==> config.mk <==
export PLATFORM = asap7
export DESIGN_NAME = if_prefetch
export DESIGN_NICKNAME = d
export VERILOG_FILES = /design/src/rtl/rv_pkg.sv /design/src/rtl/sync_fifo_flush.sv /design/src/rtl/if_prefetch.sv
export SDC_FILE = /design/constraint.sdc
export NUM_CORES = 1
export LEC_CHECK = 0
export BUFFER_PORTS_ARGS = -buffer_cell BUFx2_ASAP7_75t_R
export CAP_MARGIN = 15
export CORE_MARGIN = 3
export CORE_UTILIZATION = 54
export CORNER = BC
export CTS_CLUSTER_SIZE = 25
export DETAILED_ROUTE_END_ITERATION = 10
export GPL_ROUTABILITY_DRIVEN = 0
export HOLD_SLACK_MARGIN = 15.0
export PLACE_DENSITY = 0.77
export SLEW_MARGIN = 20
export SYNTH_ARGS = -nofsm -noshare
export SYNTH_HDL_FRONTEND = slang
export SYNTH_SLANG_ARGS = --single-unit
==> constraint.sdc <==
# times in ps, capacitances in fF
create_clock -name clk -period 320 [get_ports clk]
set_input_delay 64 -clock clk [delete_from_list [all_inputs] [get_ports clk]]
set_output_delay 64 -clock clk [all_outputs]
set_load 1 [all_outputs]
==> src/rtl/rv_pkg.sv <==
// Shared RISC-V front-end definitions: datapath width, the NOP encoding,
// the default reset vector and the prefetch buffer entry layout.
package rv_pkg;

  localparam int          XLEN       = 32;
  localparam logic [31:0] INST_NOP   = 32'h0000_0013;
  localparam logic [31:0] RESET_ADDR = 32'h0000_0000;

  typedef struct packed {
    logic [XLEN-1:0] addr;
    logic [XLEN-1:0] inst;
  } inst_entry_t;

endpackage

==> src/rtl/sync_fifo_flush.sv <==
// Synchronous FIFO with a registered storage array (no write-to-read bypass),
// a synchronous flush that takes priority over push/pop, and an occupancy count.
module sync_fifo_flush #(
  parameter  int WIDTH = 64,
  parameter  int DEPTH = 4,
  localparam int AW    = $clog2(DEPTH),
  localparam int CW    = $clog2(DEPTH + 1)
) (
  input  logic             clk,
  input  logic             rst_n,
  input  logic             flush,
  input  logic             push,
  input  logic [WIDTH-1:0] push_data,
  input  logic             pop,
  output logic             valid,
  output logic [WIDTH-1:0] head,
  output logic [CW-1:0]    occ
);

  localparam logic [CW-1:0] FULL = CW'(DEPTH);

  logic [WIDTH-1:0] mem [DEPTH];
  logic [AW-1:0]    wr_ptr;
  logic [AW-1:0]    rd_ptr;
  logic [CW-1:0]    count;
  logic             do_push;
  logic             do_pop;

  assign do_push = push && (count != FULL);
  assign do_pop  = pop && (count != '0);

  // Pointers wrap naturally because DEPTH is a power of two.
  always_ff @(posedge clk or negedge rst_n) begin
    if (!rst_n) begin
      wr_ptr <= '0;
      rd_ptr <= '0;
      count  <= '0;
    end else if (flush) begin
      wr_ptr <= '0;
      rd_ptr <= '0;
      count  <= '0;
    end else begin
      if (do_push) wr_ptr <= wr_ptr + AW'(1);
      if (do_pop)  rd_ptr <= rd_ptr + AW'(1);
      count <= count + CW'(do_push) - CW'(do_pop);
    end
  end

  always_ff @(posedge clk) begin
    if (do_push && !flush) mem[wr_ptr] <= push_data;
  end

  assign valid = (count != '0);
  assign head  = mem[rd_ptr];
  assign occ   = count;

endmodule

==> src/rtl/if_prefetch.sv <==
// Instruction-fetch front end: issues word fetches over req/gnt/rvalid, buffers
// returned instructions with their addresses and hands them to IF/ID in order.
module if_prefetch #(
  parameter int              XLEN       = rv_pkg::XLEN,
  parameter int              DEPTH      = 4,
  parameter logic [XLEN-1:0] RESET_ADDR = XLEN'(rv_pkg::RESET_ADDR)
) (
  input  logic            clk,
  input  logic            rst,
  input  logic            jump_en_i,
  input  logic [XLEN-1:0] jump_addr_i,
  input  logic            hold_flag_i,
  output logic            mem_req_o,
  output logic [XLEN-1:0] mem_addr_o,
  input  logic            mem_gnt_i,
  input  logic            mem_rvalid_i,
  input  logic [XLEN-1:0] mem_rdata_i,
  output logic            inst_valid_o,
  output logic [XLEN-1:0] inst_o,
  output logic [XLEN-1:0] inst_addr_o
);

  localparam int            CW      = $clog2(DEPTH + 1);
  localparam logic [CW-1:0] DEPTH_C = CW'(DEPTH);

  logic [XLEN-1:0]   fetch_pc;
  logic [XLEN-1:0]   resp_pc;
  logic [XLEN-1:0]   jump_target;
  logic [CW-1:0]     occ;
  logic [CW-1:0]     outstanding;
  logic [CW-1:0]     drop;
  logic [CW:0]       in_use;
  logic              grant;
  logic              rsp;
  logic              keep;
  logic              pop;
  logic              buf_valid;
  logic [2*XLEN-1:0] head;

  assign jump_target = {jump_addr_i[XLEN-1:2], 2'b00};

  // Credit counts buffered entries plus live (non-dropped) requests, so every
  // kept response is guaranteed a free slot when it arrives.
  assign in_use    = {1'b0, occ} + {1'b0, outstanding} - {1'b0, drop};
  assign mem_req_o = rst && !jump_en_i && (in_use < {1'b0, DEPTH_C})
                     && (outstanding < DEPTH_C);
  assign mem_addr_o = fetch_pc;

  assign grant = mem_req_o && mem_gnt_i;
  assign rsp   = mem_rvalid_i && (outstanding != '0);
  assign keep  = rsp && (drop == '0) && !jump_en_i;
  assign pop   = buf_valid && !hold_flag_i && !jump_en_i;

  always_ff @(posedge clk or negedge rst) begin
    if (!rst) begin
      fetch_pc    <= RESET_ADDR;
      resp_pc     <= RESET_ADDR;
      outstanding <= '0;
      drop        <= '0;
    end else begin
      if (jump_en_i) begin
        fetch_pc <= jump_target;
        resp_pc  <= jump_target;
        drop     <= outstanding - CW'(rsp);
      end else begin
        if (grant)                 fetch_pc <= fetch_pc + XLEN'(4);
        if (keep)                  resp_pc  <= resp_pc + XLEN'(4);
        if (rsp && (drop != '0))   drop     <= drop - CW'(1);
      end
      outstanding <= outstanding + CW'(grant) - CW'(rsp);
    end
  end

  sync_fifo_flush #(
    .WIDTH (2 * XLEN),
    .DEPTH (DEPTH)
  ) u_buf (
    .clk       (clk),
    .rst_n     (rst),
    .flush     (jump_en_i),
    .push      (keep),
    .push_data ({resp_pc, mem_rdata_i}),
    .pop       (pop),
    .valid     (buf_valid),
    .head      (head),
    .occ       (occ)
  );

  // With an empty buffer the address output shows the next expected address.
  assign inst_valid_o = buf_valid;
  assign inst_o       = buf_valid ? head[XLEN-1:0] : XLEN'(rv_pkg::INST_NOP);
  assign inst_addr_o  = buf_valid ? head[2*XLEN-1:XLEN] : resp_pc;

endmodule

==> results of run 1 <==
==> worst paths after layout <==
path	endpoint	start
max	mem_req_o	drop[2]
min	mem_addr_o[9]	rst
max reg2reg	mem_addr_o[29]	drop[2]
min reg2reg	u_buf.mem[2][34]	u_buf.mem[2][34]
max in group asynchronous	mem_addr_o[24]	rst
min in group clk	u_buf.mem[2][8]	mem_rdata_i[8]
==> cell type report <==
type / count / area (um^2) / area share
Tie cell: 77 / 3.368 / 0.01195
Tap cell: 152 / 4.432 / 0.01573
Inverter: 181 / 8.034 / 0.02851
Clock buffer: 63 / 10.02 / 0.03555
Multi-Input combinational cell: 1172 / 118.2 / 0.4196
Clock inverter: 4 / 0.2041 / 0.0007244
Sequential cell: 321 / 99.99 / 0.3549
Timing Repair Buffer: 379 / 37.50 / 0.1331
==> layer usage <==
metal / track usage / wire, um / up-vias
M5: 0.02180 / 196 / 2
M2: 0.2021 / 1980 / 9642
M6: 0 / 2 / 0
M3: 0.1824 / 2801 / 1352
M1: - / - / 6674
M7: 0 / 0 / -
M4: 0.03483 / 851 / 155
==> kinds of logic after synthesis <==
group                    Yosys count
AND/OR/NAND/NOR                  552
flip-flops                       321
AO/OA/AOI/OAI                    577
buffers and inverters            342
other                              2
XOR/XNOR                          39
adder cells (fa/ha/maj)            4
==> cells in the final DEF (no fill, tap or decap), types with 68 or more instances in the layout <==
cell type and n:
AO21x1 218, AOI21x1 121, BUFx2 215, DFFASRHQNx1 73, OA21x2 68, NAND2x1 114
OA211x2 127, DFFHQNx1 248, AND2x2 210, NOR2x1 80, INVx1 180, BUFx3 108
TIEHIx1 73
==> per-stage QoR <==
step	hold slack, ps	std cells
floorplan	33.98	1912
global placement	34.86	2120
detailed placement	35.19	2120
CTS	15.01	2312
global route	13.49	2349
finish	16.52	2349
==> power by group through the flow <==
stage | sequential (W) | clock, W | combinational [W]
2_1_floorplan | 0.00226 | 0 | 0.00122
3_3_place_gp | 0.00229 | 0 | 0.00139
3_5_place_dp | 0.00230 | 0 | 0.00141
4_1_cts | 0.00226 | 0.00135 | 0.00154
5_1_grt | 0.00229 | 0.00141 | 0.00167
6_report | 0.00227 | 0.00135 | 0.00160
==> timing repair <==
action                                  4_1_cts  5_1_grt
pin swaps                                    13       37
gates resized for setup                     109      104
hold buffers                                 90       18
endpoints found under the setup margin       63       63
setup buffers                                21       11
cloned                                       14       12
endpoints found under the hold margin       193       31
==> registers in the layout (all words and copies together), names as in the netlist <==
| signal | cells |
|---|---|
| drop | 3 |
| mem_addr_o | 30 |
| outstanding | 3 |
| resp_pc | 30 |
| u_buf.mem | 248 |
| u_buf.occ | 3 |
| u_buf.rd_ptr | 2 |
| u_buf.wr_ptr | 2 |
==> tightest hold or removal path, cell delays in order <==
cell,delay [ps]
BUFx2,10
BUFx2,16
BUFx6f,22
==> results.yml, run 1 <==
layout:
  num_antenna_cells: 0
  synthToLayoutAreaGrowth_pct: 19.02
  drive_gt1_frac: 0.4251
  nNetsFinal: 2244
  finish.instance_area_um2: 281.8
  fillers: 2125
  fin_util: 0.6570
worst_setup_path:
  cpPeakStageDelay_ps: 46
  rr_worst_depth: 11
  end_kind: "primary output"
  crit_fanout: 4
  cp.depth: 9
  cp-start-kind: "flip-flop"
  path_buf_inv: 4
  cp_slowest_cell: "DFFASRHQNx1"
  required_ps: 256
  crit_type: "flip-flop to primary output"
  arrival_ps: 283
  cp_common_cell: "BUFx3"
  critical-path-top-delay-family: "buffers and inverters"
  crit_path_cell_trace: "INVx2, FAx1, BUFx3, XNOR2x2, OA21x2, AND2x2, OR3x1, INVx1, BUFx3"
  rrSetupSlack_ps: 22
route:
  wirelength_um: 5833
  drc_errors: 0
  antenna_left: 0
  wire_per_inst_um: 2.483
  firstDrtPassIters: 4
  drt_iter0_drc: 377
  via_per_inst: 7.588
  vias: 17830
floorplan:
  core_area_um2: 428.8
  die_y_um: 26.94
  die_w_um: 26.94
  die_area_um2: 725.6
  row_count: 76
  ios: 168
  start_util: 0.5521
cts:
  path_clk_slew_ps: 12
  cts_sinks: 321
  cts.path.max_buffers: 3
  cts_buffers: 39
  cts_tree: "built"
  htree_num_levels: 2
  clockRootBuffer: "BUFx4"
  clock_latency_ps: 77
yosys:
  synth_area_leaders: "DFFHQNx1, DFFASRHQNx1, AO21x1, AND2x2, OA211x2"
  yosysSeqAreaShare: 0.4224
  ys_top_cells_by_count: "DFFHQNx1, AO21x1, AND2x2"
  ys_warn_count: 1
  ys_ff_latch: 321
  synthCells: 1837
  synth_xor_area_frac: 0.02673
  synthDistinctLibCells: 35
  synth-async-reset-ratio: 0.2274
  synth_area_leader_cell: "DFFHQNx1"
  synthSimpleGateAreaFrac: 0.2082
  synth.cell_area_um2: 236.7
  synth_comb_area_leader: "compound AO/OA/AOI/OAI gates"
  avgSynthCellArea_um2: 0.1289
  synthAdderAreaFrac: 0.003141
  synth-compound-area-share: 0.2541
  synth_top_area_share: 0.3055
  synth.most_common_cell: "DFFHQNx1"
  synthFlopType: "DFFHQNx1"
min_path:
  hold_class: "input port to async pin"
timing:
  worstMarginPinSlew_ps: 154.1
  setup_slack_ps: -26.80
  max_freq_mhz: 2883
  finalSetupViolCount: 40
  min_period_ps: 346.8
  finalClockSkew_ps: 7.314
  fin_crit_sh: 1.084
  rsz0062_at_grt: "yes"
  maxSlewViolCount: 0
  finalSetupTns_ps: -435.7
  hold_viol_final: 0
  relSlewSlack: 0.5185
global_route:
  grt_overflow_total: 0
  grt_max_degree: 74
  grt_pass1_vias: 15920
  gr-usage-all-layers: 0.09079
  grt_pass1_wl_um: 8616
place:
  port_buffers: 161
  placed_cell_area_um2: 250.2
  pre_cts_ws_ps: 3.183
  dp_hpwl_um: 3560
power:
  clockPowerShare: 0.258
  switching_share: 0.2886
  share_comb_of_total_power: 0.307
  p_total_w: 0.005224
  internal_power_w: 0.003717
  p_switching_w: 0.001508
  pwr-share-seq: 0.435
  leakagePower_nw: 202.2
  vdd_drop_max_mv: 8.259
  powerDensity_nw_per_um2: 18540
outcome:
  status: "complete, but fails checks"
  violations: "setup timing"
flow_run:
  cap_violations: 0
No activity file was read; power rests on OpenSTA's default activity.
==> inputs of run 2 (changes only) <==
- RECOVER_POWER: unset -> 50
==> run 2 against run 1 <==
Net effect:
- the run still ends with setup timing unresolved
- flip-flop and latch count did not move
- worst hold slack improved by 3.6 ps
- combinational power barely moved
- utilization fell by 0.085 points
- first-iteration DRC count rose by 14%
- critical path type unchanged
- highest routed layer is now M5
==> results.yml, run 2 (synthesized netlist as in run 1, its figures left out) <==
worst_setup_path:
  crit_fanout: 46
  crit_type: "flip-flop to primary output"
  rr_worst_depth: 10
  cp-start-kind: "flip-flop"
  required_ps: 256
  arrival_ps: 288
  end_kind: "primary output"
route:
  wire_per_inst_um: 2.488
  drc_errors: 0
  firstDrtPassIters: 5
  antenna_left: 0
  wirelength_um: 5845
  via_per_inst: 7.600
  vias: 17850
  drt_iter0_drc: 429
cts:
  cts.path.max_buffers: 3
  cts_tree: "built"
  clock_latency_ps: 77
  cts_sinks: 321
  path_clk_slew_ps: 12
  htree_num_levels: 2
  clockRootBuffer: "BUFx4"
  cts_buffers: 39
power:
  vdd_drop_max_mv: 8.257
  internal_power_w: 0.003717
  p_switching_w: 0.001510
  switching_share: 0.2889
  share_comb_of_total_power: 0.307
  powerDensity_nw_per_um2: 18580
  leakagePower_nw: 201.5
  clockPowerShare: 0.258
  pwr-share-seq: 0.435
place:
  pre_cts_ws_ps: 3.183
  dp_hpwl_um: 3560
  dp.cells: 2120
  port_buffers: 161
timing:
  hold_viol_final: 0
  finalClockSkew_ps: 7.034
  max_freq_mhz: 2843
  min_period_ps: 351.8
  fin_crit_sh: 1.099
  setup_slack_ps: -31.76
  finalSetupViolCount: 39
  worstMarginPinSlew_ps: 280.2
  rsz0062_at_grt: "yes"
  timing.hold.ws_ps: 20.08
  maxSlewViolCount: 0
  relSlewSlack: 0.1244
global_route:
  grt_max_degree: 74
  busiest_layer: "M2"
  grt_pass1_vias: 15920
  grt_pass1_wl_um: 8616
  grt_use_m2: 0.2021
  grtUsagem3: 0.1824
  grt_overflow_total: 0
  grt_use_m4: 0.03483
  gr-usage-all-layers: 0.09079
floorplan:
  die_w_um: 26.94
  row_count: 76
  core_area_um2: 428.8
  die_area_um2: 725.6
  ios: 168
  start_util: 0.5521
  die_y_um: 26.94
outcome:
  status: "complete, but fails checks"
  violations: "setup timing"
layout:
  fillers: 2132
  largest_register: "u_buf.mem"
  final_common_cell: "DFFHQNx1"
  layout_common_cells: "DFFHQNx1, BUFx2, AO21x1"
  num_antenna_cells: 0
  post_layout_nonfiller_instances: 2349
  synthToLayoutAreaGrowth_pct: 18.86
  nNetsFinal: 2244
  drive_gt1_frac: 0.4242
  largest_reg_flops: 248
flow_run:
  cap_violations: 0
min_path:
  hold_class: "input port to flip-flop"
  hold_depth: 3
==> run 2: worst max-delay path, stage by stage, from the launching register on <==
cell and delay (ps):
DFFASRHQNx1 53, BUFx12 29, OA211x2 51, INVx1 6, OA211x2 20, AOI21x1 7, BUFx3 16
==> run 2: per-layer routing <==
metal	vias up	routed length [um]
M4	157	824
M3	1265	2808
M6	0	0
M7	-	0
M5	0	196
M1	6675	-
M2	9756	2015
==> run 2: power by group through the flow <==
| stage | sequential [W] | combinational, W | clock [W] |
|---|---|---|---|
| 6_report | 0.00227 | 0.00160 | 0.00135 |
| 5_1_grt | 0.00229 | 0.00167 | 0.00141 |
| 4_1_cts | 0.00226 | 0.00154 | 0.00135 |
| 3_5_place_dp | 0.00230 | 0.00141 | 0 |
| 3_3_place_gp | 0.00229 | 0.00139 | 0 |
| 2_1_floorplan | 0.00226 | 0.00122 | 0 |
==> run 2: cell type report <==
cell class              count  area (um^2)  share of cell area
clock inverters             4       0.2041           0.0007254
inverters                 181        8.034             0.02855
well taps                 152        4.432             0.01575
tie cells                  77        3.368             0.01197
repair buffers            379        37.16              0.1321
clock buffers              63        10.02             0.03560
multi-input cells        1172        118.2              0.4200
flip-flops and latches    321        99.99              0.3553
==> run 2: final timing paths <==
kind	start	endpoint	slack [ps]
max	u_buf.rd_ptr[1]	inst_addr_o[3]	-32
min	mem_rdata_i[8]	u_buf.mem[2][8]	20
max reg2reg	drop[2]	mem_addr_o[15]	16
min reg2reg	u_buf.mem[2][34]	u_buf.mem[2][34]	35
max in group asynchronous	rst	resp_pc[5]	199
min in group asynchronous	rst	mem_addr_o[9]	51
==> run 2: through the flow <==
stage          setup TNS, ps    util  power (W)  area [um^2]
6_report              -635.5  0.6562   0.005227        281.4
5_1_grt               -993.5  0.6562   0.005375        281.4
4_1_cts               -249.5  0.6398   0.005150        274.4
3_5_place_dp               0  0.5834   0.003707        250.2
3_3_place_gp               0  0.5834   0.003684        250.2
2_1_floorplan              0       -   0.003480        240.0
==> run 2: what timing repair did <==
item / in CTS / in global routing
pin swaps: 13 / 37
gates resized for setup: 109 / 104
setup endpoints to repair: 63 / 63
endpoints found under the hold margin: 193 / 31
hold buffers: 90 / 18
setup buffers: 21 / 11
cloned: 14 / 12
